### src/rtl/cube_move_sequencer.sv
// rtl/cube_move_sequencer.sv - replays stored scramble/solution move sequences to the actuator
// one move per valid/ack handshake, tracking whether the cube is currently scrambled.
module cube_move_sequencer #(
   parameter int NUM_SEQ = 4,
   parameter int MAX_LEN = 32,
   parameter int MOVE_W = 4,
   parameter logic [MOVE_W-1:0] IDLE_CODE = '1,
   parameter int GAP_CYCLES = 0,
   localparam int SEL_W = (NUM_SEQ > 1) ? $clog2(NUM_SEQ) : 1,
   localparam int LEN_W = $clog2(MAX_LEN + 1),
   localparam int IDX_W = (MAX_LEN > 1) ? $clog2(MAX_LEN) : 1
) (
   input  logic              clk,
   input  logic              rst_n,
   input  logic              start_scramble,
   input  logic              start_solve,
   input  logic [SEL_W-1:0]  seq_sel,
   input  logic              abort,
   output logic [MOVE_W-1:0] move_code,
   output logic              move_valid,
   input  logic              move_ack,
   output logic              busy,
   output logic              done,
   output logic              err,
   output logic              scrambled,
   output logic [SEL_W-1:0]  cur_sel,
   input  logic              cfg_we,
   input  logic              cfg_kind,
   input  logic [SEL_W-1:0]  cfg_sel,
   input  logic [IDX_W-1:0]  cfg_addr,
   input  logic [MOVE_W-1:0] cfg_data,
   input  logic              cfg_len_we,
   input  logic [LEN_W-1:0]  cfg_len
);

   localparam int RAM_DEPTH = 2 * NUM_SEQ * MAX_LEN;
   localparam int ADDR_W = (RAM_DEPTH > 1) ? $clog2(RAM_DEPTH) : 1;
   localparam int LIDX_W = $clog2(2 * NUM_SEQ);
   localparam int GAP_W = (GAP_CYCLES > 1) ? $clog2(GAP_CYCLES) : 1;

   typedef enum logic [2:0] {S_IDLE, S_FETCH, S_ISSUE, S_GAP, S_FINISH} state_t;

   state_t              state, state_nxt;
   logic                kind, kind_nxt;
   logic [SEL_W-1:0]    sel_nxt;
   logic [IDX_W-1:0]    idx, idx_nxt;
   logic [GAP_W-1:0]    gap_cnt, gap_nxt;
   logic                scr_nxt, err_nxt;
   logic [MOVE_W-1:0]   rd_data;
   logic [LEN_W-1:0]    cur_len;
   logic [LEN_W-1:0]    lens [2*NUM_SEQ];
   logic [MOVE_W-1:0]   ram [RAM_DEPTH];
   logic                cfg_ok;

   function automatic logic [LIDX_W-1:0] len_idx(input logic k, input logic [SEL_W-1:0] s);
      return LIDX_W'((k ? NUM_SEQ : 0) + int'(s));
   endfunction

   function automatic logic [ADDR_W-1:0] ram_addr(input logic k, input logic [SEL_W-1:0] s,
                                                  input logic [IDX_W-1:0] i);
      return ADDR_W'(((k ? NUM_SEQ : 0) + int'(s)) * MAX_LEN + int'(i));
   endfunction

   assign cur_len = lens[len_idx(kind, cur_sel)];
   // Tables are frozen while a run is in progress so the replay stays consistent.
   assign cfg_ok  = rst_n && (state == S_IDLE);

   always_ff @(posedge clk) begin
      if (!rst_n) begin
         state     <= S_IDLE;
         kind      <= 1'b0;
         cur_sel   <= '0;
         idx       <= '0;
         gap_cnt   <= '0;
         scrambled <= 1'b0;
         err       <= 1'b0;
         for (int i = 0; i < 2*NUM_SEQ; i++) lens[i] <= '0;
      end else begin
         state     <= state_nxt;
         kind      <= kind_nxt;
         cur_sel   <= sel_nxt;
         idx       <= idx_nxt;
         gap_cnt   <= gap_nxt;
         scrambled <= scr_nxt;
         err       <= err_nxt;
         if (cfg_len_we && cfg_ok)
            lens[len_idx(cfg_kind, cfg_sel)] <= (cfg_len > LEN_W'(MAX_LEN)) ? LEN_W'(MAX_LEN) : cfg_len;
      end
   end

   always_ff @(posedge clk) begin
      if (cfg_we && cfg_ok)
         ram[ram_addr(cfg_kind, cfg_sel, cfg_addr)] <= cfg_data;
      if (state == S_FETCH)
         rd_data <= ram[ram_addr(kind, cur_sel, idx)];
   end

   always_comb begin
      state_nxt = state;
      kind_nxt  = kind;
      sel_nxt   = cur_sel;
      idx_nxt   = idx;
      gap_nxt   = gap_cnt;
      scr_nxt   = scrambled;
      err_nxt   = 1'b0;
      case (state)
         S_IDLE: begin
            if (start_scramble) begin
               kind_nxt = 1'b0;
               sel_nxt  = seq_sel;
               idx_nxt  = '0;
               if (lens[len_idx(1'b0, seq_sel)] == '0) begin
                  state_nxt = S_FINISH;
                  scr_nxt   = 1'b1;
               end else begin
                  state_nxt = S_FETCH;
               end
            end else if (start_solve) begin
               if (scrambled) begin
                  kind_nxt = 1'b1;
                  idx_nxt  = '0;
                  if (lens[len_idx(1'b1, cur_sel)] == '0) begin
                     state_nxt = S_FINISH;
                     scr_nxt   = 1'b0;
                  end else begin
                     state_nxt = S_FETCH;
                  end
               end else begin
                  err_nxt = 1'b1;
               end
            end
         end
         S_FETCH: state_nxt = S_ISSUE;
         S_ISSUE: begin
            if (move_ack) begin
               if (LEN_W'(idx) + LEN_W'(1) == cur_len) begin
                  state_nxt = S_FINISH;
                  scr_nxt   = ~kind;
               end else begin
                  idx_nxt   = idx + IDX_W'(1);
                  gap_nxt   = '0;
                  state_nxt = (GAP_CYCLES == 0) ? S_FETCH : S_GAP;
               end
            end
         end
         S_GAP: begin
            if (int'(gap_cnt) >= GAP_CYCLES - 1) state_nxt = S_FETCH;
            else gap_nxt = gap_cnt + GAP_W'(1);
         end
         S_FINISH: state_nxt = S_IDLE;
         default:  state_nxt = S_IDLE;
      endcase
      // A half-played scramble still leaves the cube dirty; a half-played solve does too.
      if (abort && state != S_IDLE) begin
         state_nxt = S_IDLE;
         scr_nxt   = kind ? scrambled : 1'b1;
      end
   end

   always_comb begin
      busy       = (state != S_IDLE);
      move_valid = (state == S_ISSUE);
      move_code  = (state == S_ISSUE) ? rd_data : IDLE_CODE;
      done       = (state == S_FINISH);
   end

endmodule

### config.mk
export PLATFORM = asap7
export DESIGN_NAME = cube_move_sequencer
export DESIGN_NICKNAME = d
export VERILOG_FILES = /design/src/rtl/cube_move_sequencer.sv
export SDC_FILE = /design/constraint.sdc
export NUM_CORES = 1
export LEC_CHECK = 0
export ABC_AREA = 1
export BUFFER_PORTS_ARGS = -buffer_cell BUFx2_ASAP7_75t_R
export CORE_ASPECT_RATIO = 0.8
export CORE_MARGIN = 1.5
export CORE_UTILIZATION = 42
export CORNER = BC
export DETAILED_ROUTE_END_ITERATION = 16
export PLACE_DENSITY_LB_ADDON = 0.1
export SLEW_MARGIN = 0
export SYNTH_ARGS = -nofsm -noshare
export SYNTH_HDL_FRONTEND = slang
export SYNTH_SLANG_ARGS = --single-unit
### constraint.sdc
# times in ps, capacitances in fF
create_clock -name clk -period 310 [get_ports clk]
set_input_delay 31 -clock clk [delete_from_list [all_inputs] [get_ports clk]]
set_output_delay 31 -clock clk [all_outputs]
set_load 5 [all_outputs]
# Word level (Yosys, flattened, before mapping)
# Memory sizes are Yosys's and may differ from the RTL's. A register that Yosys moved wholly into a read port is not among the register bits.
# Index checks and enable logic that the tools add are counted.
# classes
n_addsub	7
n_lt_le_gt_ge	1
n_eq_ne	14
mux	41
n_bitwise	4
reduce_logical	20
# op_table
operator	n
two-way mux 3 bit	10
two-way mux 5 bit	5
two-way mux 1 bit	20
adder 8 x 5 -> 8 bit	2
zero test 6 bit	2
two-way mux 6 bit	2
case mux 3 bit (4 select lines)	1
case mux 5 bit (2 select lines)	1
adder 3 x 2 -> 3 bit	2
adder 5 x 1 -> 6 bit, second input constant	1
equality test 3 x 2 -> 1 bit, second input constant	2
equality test 6 bit	1
greater-than comparator 6 bit, second input constant	1
!= test 3 x 1 -> 1 bit, second input constant	2
!= test 3 bit, second input constant	2
AND reduction 3 bit	2
AND reduction 6 bit	1
nonzero test 2 bit	3
nonzero test 3 bit	2
OR reduction 6 bit	1
adder 5 x 1 -> 5 bit, second input constant	1
AND reduction 5 bit	1
logical AND 1 bit	4
two-way mux 4 bit	1
other kinds (13)	17
# word_totals
reg_bits	13
mem_bits_rw	1072
inputBits	28
out_inout_bits	11
wordCells	95
mem_count	2
# mem_list
memory	words	word_bits	read_ports	rd_ports_with_merged_regs	wr	line_no	text
ram	256	4	1	1	1	52	logic [MOVE_W-1:0] ram [RAM_DEPTH];
lens	8	6	3	0	8	51	logic [LEN_W-1:0] lens [2*NUM_SEQ];

# Logic depth before layout (Yosys ltp)
# Gate-level depths: netlist of run 1.
# An unclocked memory read counts as a cell.
# depth
word_depth	9
ltp_mapped	15
mapped_depth_nobuf	14

# Least setup slack after synthesis of run 1
# Ideal clock, no wire load.
# synth_timing
path_kind	register to register
startpoint	register cur_sel[0]
endpoint	register idx[0]
setup_ps	15.4
arrival_time_ps	231.8
required_time_ps	294.6
path_slack_ps	62.8
stages_incl_launch_ff	12
n_path_buf	2
period_less_slack_ps	247.2
path_cell_list	DFFHQNx1 BUFx12f BUFx3 AOI211x1 OAI21x1 NAND2x1 XOR2x2 NAND2x1 OR3x2 NAND2x2 OAI21x1 NOR2x2
# synth_between
elab_chain_cells	5
# synth_rtl
element	line_no	text
start: declaration	26	output logic [SEL_W-1:0] cur_sel,
start signal: assignment	81	cur_sel <= sel_nxt;
adder 3 x 2 -> 3 bit	56	return LIDX_W'((k ? NUM_SEQ : 0) + int'(s));
memory (8 x 6 bit)	n/a	
equality test 6 bit	136	if (LEN_W'(idx) + LEN_W'(1) == cur_len) begin
!= test 2 bit (no source line)	n/a	
AND reduction 5 bit (no source line)	n/a	
end signal: assignment	82	idx <= idx_nxt;
end: declaration	46	logic [IDX_W-1:0] idx, idx_nxt;
# Every way passes these cells.
# A chain may end at the register's enable or synchronous reset.

# Final worst setup path of run 1
# layout_timing
startpoint	register idx[1]
endpoint	register rd_data[2] (read register of ram)
# layout_between
elab_chain_cells	1
# layout_rtl
element	line_no	text
adder 8 x 5 -> 8 bit	61	return ADDR_W'(((k ? NUM_SEQ : 0) + int'(s)) * MAX_LEN + int'(i));
end: declaration	49	logic [MOVE_W-1:0] rd_data;
# Every way passes these cells.

==> results of run 1 <==
worst max-delay path by stage:
stage                          start         end  slack, ps  cells after the start
final                         idx[1]  rd_data[2]          6                     13
after global routing          idx[1]  rd_data[2]        0.4                     13
after CTS                     idx[1]  rd_data[1]          3                     12
after detailed placement      idx[1]  rd_data[1]          8                     12
after global placement        idx[1]  rd_data[1]          8                     12
after floorplan           cur_sel[0]      idx[0]         63                     11
power by group:
| group | switching (mW) | leakage, nW | internal [mW] | total [mW] |
|---|---|---|---|---|
| combinational | 4.09 | 321 | 3.01 | 7.10 |
| sequential | 0.316 | 140 | 5.99 | 6.30 |
| clock | 2.01 | 31.9 | 2.90 | 4.92 |
Yosys cell counts (4+ instances only):
| cell type | n |
|---|---|
| BUFx2 | 333 |
| OA21x2 | 12 |
| BUFx4 | 15 |
| OAI22x1 | 40 |
| AO32x1 | 48 |
| AO221x1 | 4 |
| NAND3x1 | 11 |
| AO21x1 | 1490 |
| BUFx3 | 29 |
| DFFHQNx1 | 1089 |
| NAND2x1 | 105 |
| XOR2x2 | 5 |
| OR2x2 | 7 |
| OA22x2 | 197 |
| AOI211x1 | 16 |
| AND2x2 | 50 |
| INVx1 | 126 |
| NOR2x1 | 1338 |
| OAI21x1 | 257 |
| BUFx5 | 6 |
| OR4x1 | 11 |
| AOI21x1 | 327 |
| NOR2x2 | 15 |
| BUFx12f | 4 |
| BUFx6f | 5 |
| AND3x1 | 66 |
| AND5x1 | 5 |
| INVx2 | 8 |
| NOR3x1 | 8 |
repair_timing:
action	CTS	global route
hold buffers	67	0
endpoints found under the hold margin	143	0
setup buffers	0	5
setup endpoints to repair	0	4
gates resized for setup	0	9
placed cells by master (no fill, tap or decap), types with 4 or more instances in the layout:
| cell type | instances |
|---|---|
| AOI211x1 | 16 |
| INVx1 | 125 |
| AO21x1 | 1490 |
| OR4x1 | 11 |
| INVx5 | 8 |
| BUFx6f | 56 |
| BUFx2 | 108 |
| INVx3 | 13 |
| BUFx12 | 8 |
| OR2x2 | 7 |
| INVx8 | 4 |
| AO32x1 | 48 |
| BUFx24 | 58 |
| AO221x1 | 4 |
| INVx2 | 4 |
| AND3x1 | 66 |
| NOR2x2 | 16 |
| BUFx3 | 116 |
| NOR2x1 | 1337 |
| AND2x2 | 50 |
| XOR2x2 | 5 |
| NAND3x1 | 11 |
| OA21x2 | 12 |
| OAI22x1 | 40 |
| NOR3x1 | 8 |
| BUFx16f | 5 |
| AOI21x1 | 327 |
| DFFHQNx1 | 1083 |
| BUFx4f | 7 |
| OAI21x1 | 257 |
| BUFx5 | 4 |
| NAND2x1 | 104 |
| OA22x2 | 197 |
| AND5x1 | 5 |
layout make-up:
cell class,instances,area (um^2),area share (%)
Tap cell,348,10.1,1.30
Multi-Input combinational cell,4026,390,49.8
Inverter,136,6.39,0.815
Timing Repair Buffer,283,27.5,3.51
Clock inverter,21,2.22,0.283
Sequential cell,1089,318,40.5
Clock buffer,83,29.6,3.78
per-stage QoR:
step	utilization, %	area, um^2	power [mW]
CTS	44.3	783	18.3
detailed placement	42.3	746	13.5
floorplan	-	745	12.4
finish	44.4	784	18.3
global placement	42.3	746	13.5
global route	44.4	784	18.8
metal layers:
metal  global-route usage, %  vias up  wire length, um
M1                         -    19229                -
M2                      29.2    29000             8740
M3                      20.4     2434             8660
M4                      2.44      179             1530
M5                      1.08        0              235
M6                         0        0                0
M7                         0        -                0
sequential cells by signal, indices dropped and copies added (netlist names):
name       flops
ram         1024
state          3
kind           1
idx            5
lens          48
cur_sel        2
rd_data        4
scrambled      1
err            1
worst max-delay path, stage by stage, from the launching register on:
cell and delay [ps]:
DFFHQNx2 57, INVx5 11, BUFx6f 17, BUFx3 32, AO21x1 25, AOI21x1 11, OAI21x1 11, NAND2x1 13
OAI21x1 14, OAI21x1 22, NOR2x1 11, OAI21x1 11, OAI21x1 11, OAI21x1 11
cell families (layout without fill, tap and decap cells):
kind of cell              Yosys count  count (layout)  synth area share [%]
AOI/OAI and AO/OA                2396            2396                  32.7
xor gates and xnor gates            7               7                 0.153
buffers and inverters             530             523                  5.00
DFF                              1089            1089                  42.6
and+or+nand+nor                  1623            1623                  19.5
==> out/results.ini, run 1 <==
[logic_synthesis]
yosysWarnings = 1
async_reset_ff_share_pct = 0
synth_area_leaders = DFFHQNx1 43%, AO21x1 18%, NOR2x1 16%
synth_cell_type_count = 42
synth_flop_cell = DFFHQNx1
synth_top_area_share_pct = 42.6
syn_inst = 5645
syn_area_um2 = 745
synth_seq_cells = 1089
yosysTopAreaCell = DFFHQNx1
avgSynthCellArea_um2 = 0.132
synth_nets = 5673
ys_seq_area_share_pct = 42.6

[detailed_routing]
wire_per_inst_um = 3.20
drt-pass1-iter-count = 4
drt_iter0_markers = 905
num_vias = 50842
ant_nets = 0
drc = 0
viasPerCell = 8.49
wl_mm = 19.2

[sta]
relSlewSlack_pct = 15.5
tns_ps = 0
whs_ps = 8.96
fmax_mhz = 3290
period_needed_ps = 304
rsz0062_at_grt = no
fin_ws_ps = 6.08
period_share_pct = 98.0
tightest_slew_ps = 270
clock_skew_ps = 12.4
final_max_slew_viol_count = 0
final_hold_viol_count = 0
finalSetupViolCount = 0

[power]
peakVddDrop_mv = 8.53
power_leakage_nw = 492
p_per_area_nw_per_um2 = 23400

[cts]
insertion_delay_ps = 85
cts_tree = built
clkSinkCount = 1089
cts_root_buf = BUFx16f
path_clk_slew_ps = 20
cts-buffers-inserted = 55
cts_buffer_depth = 3
htreeDepth = 2

[finish]
fin_cells = 5986
antenna_cells = 0
drive_above_1_share_pct = 12.4
syn_to_final_growth_pct = 5.22
fill_cells = 8565
finalNetCount = 5619

[placement]
place_hpwl_mm = 12.4
routabilityCongestion = 0.574
portBuffers = 38
dp.cells = 5809
pre_cts_ws_ps = 8.34

[global_routing]
grt_usage_pct = 10.8
grt_pass1_vias = 42857
grt_overflow_total = 0
grt_pass1_wl_mm = 27.5
grt_max_degree = 76

[critical_path]
r2r_end = rd_data[2]
r2r_cells = 13
reg2reg_setup_slack_ps = 6
crit_path_max_fanout = 23
worstPathRequired_ps = 375
worstSetupStartpointType = flip-flop
critical_path_class = reg -> reg
crit_path_end_kind = flip-flop
reg2reg_from = idx[1]
arrival_ps = 369

[hold_path]
holdCritPathClass = in -> reg
min_from = abort
holdPathStages = 7
min_to = state[2]

[die]
dieArea_um2 = 2040
die_x_um = 50.1
fp.coreArea_um2 = 1770
rows = 139
ioPinCount = 39
start_util_pct = 42.2
die_h_um = 40.7

[job]
max_cap_violations = 0

[status]
status = completed

No activity file was read; power rests on OpenSTA's default activity.
==> inputs of run 2 (changes only) <==
CORE_UTILIZATION = 63   (was 42)
==> out/results.ini, run 2 (synthesis gave the netlist of run 1 again) <==
[die]
start_util_pct = 63.6  ; +21 points
die_x_um = 41.4  ; -17%
fp.coreArea_um2 = 1170  ; -34%
dieArea_um2 = 1400  ; -31%
die_h_um = 33.8  ; -17%
ioPinCount = 39  ; unchanged
rows = 113  ; -19%

[sta]
rsz0062_at_grt = yes
period_needed_ps = 319  ; +15.2 ps
fmax_mhz = 3130  ; -4.8%
tightest_slew_ps = 201  ; -69.7 ps
clock_skew_ps = 10.7  ; -1.77 ps
final_hold_viol_count = 0  ; unchanged
period_share_pct = 103  ; +4.9 points
finalSetupViolCount = 1  ; +1
whs_ps = 4.62  ; -4.35 ps
fin_ws_ps = -9.12  ; -15.2 ps
relSlewSlack_pct = 37.3  ; +22 points
final_max_slew_viol_count = 0  ; unchanged

[finish]
finalNetCount = 5617  ; -0.036%
largest-register = ram
antenna_cells = 0  ; unchanged
drive_above_1_share_pct = 12.3  ; -0.16 points
fill_cells = 6015  ; -30%
fin_cells = 5912  ; -1.2%
syn_to_final_growth_pct = 3.76
largest_reg_flops = 1024  ; unchanged
reg_top3 = ram (1024), lens (48), idx (5)
final_cell_mix = 1490 x AO21x1, 1338 x NOR2x1, 1083 x DFFHQNx1, 327 x AOI21x1, 257 x OAI21x1
layout_commonest_cell = AO21x1

[placement]
portBuffers = 38  ; unchanged
place_hpwl_mm = 11.2  ; -9.8%
routabilityCongestion = 0.604  ; +5.2%
dp.cells = 5735  ; -1.3%
pre_cts_ws_ps = 18.3  ; +9.97 ps

[cts]
insertion_delay_ps = 86  ; about the same
cts_tree = built
cts-buffers-inserted = 52  ; -5.5%
cts_buffer_depth = 3  ; unchanged
htreeDepth = 2  ; unchanged
clkSinkCount = 1089  ; unchanged
path_clk_slew_ps = 19  ; about the same
cts_root_buf = BUFx8

[critical_path]
r2r_end = rd_data[1]
critical_path_class = reg -> reg
r2r_cells = 11  ; -2
arrival_ps = 389  ; +20 ps
reg2reg_setup_slack_ps = -9  ; -15 ps
reg2reg_from = idx[0]
crit_path_max_fanout = 55  ; +140%
worstSetupStartpointType = flip-flop
crit_path_end_kind = flip-flop
worstPathRequired_ps = 380  ; +5 ps

[hold_path]
holdPathStages = 3  ; -4
min_from = cfg_data[3]
holdCritPathClass = in -> reg
min_to = ram[12][3]

[global_routing]
grt_pass1_wl_mm = 25.4  ; -7.4%
grt_usage_pct = 14.2  ; +3.3 points
grt_max_degree = 71  ; -6.6%
grt_pass1_vias = 43587  ; +1.7%
grt_overflow_total = 0  ; unchanged

[power]
power_frac_seq_pct = 36.8  ; +2.4 points
peakVddDrop_mv = 9.00  ; +5.6%
combPwrFrac_pct = 40.9  ; +2.1 points
p_per_area_nw_per_um2 = 22200  ; -5.2%
power_leakage_nw = 482  ; -2.0%
clkPwrFrac_pct = 22.2  ; -4.6 points
switching_share_pct = 36.0  ; +0.96 points
intPower_mw = 11.0  ; -7.9%
p_switching_mw = 6.17  ; -3.9%

[detailed_routing]
num_vias = 51159  ; +0.62%
wire_per_inst_um = 2.88  ; -9.9%
ant_nets = 0  ; unchanged
drt_iter0_markers = 1092  ; +21%
drc = 0  ; unchanged
drt-pass1-iter-count = 4  ; unchanged
viasPerCell = 8.65  ; +1.9%
wl_mm = 17.0  ; -11%

[status]
violations = negative setup slack
status = finished, violations left

[job]
max_cap_violations = 0  ; unchanged

## run 2: per-stage QoR
step	power (mW)	area (um^2)	TNS, ps	util, %
after detailed placement	13.4	744	0	63.5
after global routing	17.5	773	-2.47	66.0
after floorplan	12.4	745	0	-
final	17.1	773	-9.12	66.0
after global placement	13.3	744	0	63.5
after CTS	17.0	772	0	65.9
## run 2: how the worst max path moves through the flow
| stage | from | to | cells past startpoint |
|---|---|---|---|
| 2_1_floorplan | cur_sel[0] | idx[0] | 11 |
| 5_1_grt | idx[1] | rd_data[1] | 11 |
| 3_3_place_gp | idx[0] | idx[0] | 11 |
| 6_report | idx[0] | rd_data[1] | 11 |
| 3_5_place_dp | cur_sel[0] | idx[0] | 11 |
| 4_1_cts | cur_sel[0] | idx[0] | 12 |
## run 2: final cells by class
type                       instances  area, um^2  area share, %
clock inverter                     9        1.33          0.172
sequential                      1089         318           41.1
clock buffer                      85        21.3           2.76
tap                              283        8.25           1.07
timing repair buffer             284        27.8           3.59
inverter                         136        6.36          0.823
multi-input combinational       4026         390           50.5
## run 2: what timing repair did
action,CTS,global route
endpoints found under the setup margin,0,5
setup buffers,0,7
endpoints found under the hold margin,145,0
resized for setup,0,2
hold buffers,76,0
## run 2: per-layer routing
layer	vias to the layer above	wire length [um]	global-route usage, %	share of wire, %
M2	28284	6930	38.6	41
M1	19220	-	-	-
M5	3	240	1.52	1.4
M4	202	2210	2.91	13
M6	0	10	0	0.059
M3	3450	7660	26.4	45
M7	-	0	0	0
## run 2: critical path, cell delays in order (launching register included)
cell and delay [ps]:
DFFHQNx3 51, NOR2x1 20, INVx4 17, BUFx24 29
OA22x2 37, AOI21x1 10, OAI21x1 12, AOI21x1 14
OAI21x1 11, AOI21x1 19, NOR2x1 19, OAI21x1 12
## run 2: power by group through the flow
stage | registers (mW) | clock network, mW | logic (mW)
after floorplan | 6.44 | 0 | 5.97
after global placement | 6.52 | 0 | 6.82
after detailed placement | 6.52 | 0 | 6.84
after CTS | 6.33 | 3.81 | 6.88
after global routing | 6.33 | 3.95 | 7.23
final | 6.31 | 3.81 | 7.01
==> inputs of run 3 (changes only) <==
CORE_UTILIZATION = 60   (was 63)
RECOVER_POWER = 50   (was default)
==> out/results.ini, run 3 (synthesis gave the netlist of run 1 again) <==
[status]
status = finished, violations left
violations = negative setup slack

[critical_path]
path_cells = BUFx3 > INVx6 > BUFx24 > AO21x1 > AOI21x1 > OAI21x1 > AOI21x1 > OAI21x1 > AOI21x1 > NOR2x1 > OAI21x1
r2r_end = rd_data[1]
startpoint = idx[0]
reg2reg_from = idx[0]
crit_path_max_fanout = 53  ; -3.6%
worstPathRequired_ps = 379  ; about the same
arrival_ps = 383  ; -6 ps
crit_family = compound AO/OA/AOI/OAI gates
crit_cells = 11  ; unchanged
crit_path_end_kind = flip-flop
critPathBufInv = 3  ; +1
critPathSlowestCell = DFFHQNx3
reg2reg_setup_slack_ps = -4  ; +5 ps
endpoint = rd_data[1]
max_stage_delay_ps = 57  ; +6 ps
r2r_cells = 11  ; unchanged
critical_path_class = reg -> reg
worstSetupStartpointType = flip-flop

[finish]
finalNetCount = 5610  ; -0.12%
fill_cells = 6351  ; +5.6%
layout_commonest_cell = AO21x1
antenna_cells = 0  ; unchanged
largest-register = ram
fin_cells = 5906  ; -0.10%
drive_above_1_share_pct = 12.0  ; -0.29 points
design_area_um2 = 771  ; -0.17%
final_cell_mix = 1490 x AO21x1, 1339 x NOR2x1, 1084 x DFFHQNx1, 327 x AOI21x1, 257 x OAI21x1
syn_to_final_growth_pct = 3.58
reg_top3 = ram (1024), lens (48), idx (5)
largest_reg_flops = 1024  ; unchanged

[sta]
fmax_mhz = 3180  ; +1.5%
clock_skew_ps = 10.8  ; +0.113 ps
period_needed_ps = 314  ; -4.83 ps
rsz0062_at_grt = no
whs_ps = 6.19  ; +1.58 ps
tightest_slew_ps = 266  ; +64.8 ps
fin_ws_ps = -4.28  ; +4.83 ps
relSlewSlack_pct = 17.0  ; -20 points
final_hold_viol_count = 0  ; unchanged
period_share_pct = 101  ; -1.6 points
final_max_slew_viol_count = 0  ; unchanged
finalSetupViolCount = 1  ; unchanged

[cts]
cts_tree = built
clkSinkCount = 1089  ; unchanged
cts-buffers-inserted = 52  ; unchanged
cts_root_buf = BUFx8
cts_buffer_depth = 3  ; unchanged
htreeDepth = 2  ; unchanged
insertion_delay_ps = 84  ; about the same
path_clk_slew_ps = 17  ; -2 ps

[detailed_routing]
num_vias = 51475  ; +0.62%
drc = 0  ; unchanged
drt_iter0_markers = 1250  ; +14%
wire_per_inst_um = 2.97  ; +3.0%
ant_nets = 0  ; unchanged
wl_mm = 17.5  ; +2.9%
drt-pass1-iter-count = 4  ; unchanged
viasPerCell = 8.72  ; +0.72%

[die]
die_x_um = 42.4  ; +2.3%
dieArea_um2 = 1460  ; +4.6%
ioPinCount = 39  ; unchanged
fp.coreArea_um2 = 1230  ; +5.3%
die_h_um = 34.5  ; +2.2%
start_util_pct = 60.4  ; -3.2 points
rows = 116  ; +2.7%

[global_routing]
grt_overflow_total = 0  ; unchanged
grt_pass1_vias = 43449  ; -0.32%
grt_pass1_wl_mm = 25.8  ; +1.7%
grt_max_degree = 77  ; +8.5%
grt_usage_pct = 13.9  ; -0.30 points

[placement]
place_area_um2 = 744  ; about the same
dp.cells = 5751  ; +0.28%
routabilityCongestion = 0.585  ; -3.2%
portBuffers = 38  ; unchanged
pre_cts_ws_ps = 4.31  ; -14.0 ps
place_hpwl_mm = 11.5  ; +2.7%

[power]
p_per_area_nw_per_um2 = 22300  ; +0.36%
intPower_mw = 11.0  ; +0.28%
peakVddDrop_mv = 9.98  ; +11%
power_leakage_nw = 480  ; -0.46%
power_frac_seq_pct = 36.8  ; about the same
switching_share_pct = 36.0  ; -0.058 points
clkPwrFrac_pct = 22.0  ; -0.2 points
p_switching_mw = 6.17  ; about the same
combPwrFrac_pct = 41.3  ; +0.4 points

[job]
max_cap_violations = 0  ; unchanged

[hold_path]
holdCritPathClass = in -> reg
holdPathStages = 3  ; unchanged

run 3: metrics by stage:
step	setup TNS (ps)	power (mW)	utilization [%]
after CTS	0	17.0	62.5
after floorplan	0	12.4	-
after detailed placement	0	13.4	60.4
after global placement	0	13.4	60.4
after global routing	0	17.6	62.6
final	-4.28	17.2	62.6
run 3: worst register-to-register path, delay by kind of cell, from the launching register on:
family	cells	stage delay, ps
buf+inv	3	93
simple gates	1	20
compound gates	7	130
flops	1	57
run 3: worst min path at each step:
stage                 from    endpoint  slack (ps)
5_1_grt         cfg_sel[0]  lens[3][5]           4
6_report       cfg_data[2]  ram[31][2]           6
4_1_cts         cfg_len[3]  lens[4][3]         0.1
3_3_place_gp     scrambled         err          43
3_5_place_dp     scrambled         err          43
2_1_floorplan   cfg_len[5]  lens[5][5]          36
run 3: power groups by stage:
stage	clock network, mW	registers [mW]	logic (mW)
2_1_floorplan	0	6.44	5.97
3_3_place_gp	0	6.52	6.88
3_5_place_dp	0	6.51	6.91
4_1_cts	3.78	6.33	6.94
5_1_grt	3.92	6.32	7.31
6_report	3.77	6.31	7.08
run 3: final cells by class:
| type | count | area, um^2 | area share (%) |
|---|---|---|---|
| Clock buffer | 81 | 21.2 | 2.74 |
| Timing Repair Buffer | 277 | 27.0 | 3.51 |
| Inverter | 136 | 6.34 | 0.822 |
| Tap cell | 291 | 8.49 | 1.10 |
| Clock inverter | 6 | 0.758 | 0.0983 |
| Sequential cell | 1089 | 318 | 41.2 |
| Multi-Input combinational cell | 4026 | 390 | 50.5 |
run 3: repair_timing:
| item | 4_1_cts | 5_1_grt |
|---|---|---|
| hold buffers | 62 | 1 |
| resized for setup | 0 | 3 |
| endpoints found under the hold margin | 142 | 1 |
| endpoints found under the setup margin | 0 | 9 |
| setup buffers | 0 | 5 |
run 3: routing by layer:
layer	wire length (um)	global-route usage [%]
M7	0	0
M6	7	0
M5	237	1.45
M4	2250	3.27
M2	7160	37.2
M3	7880	26.0
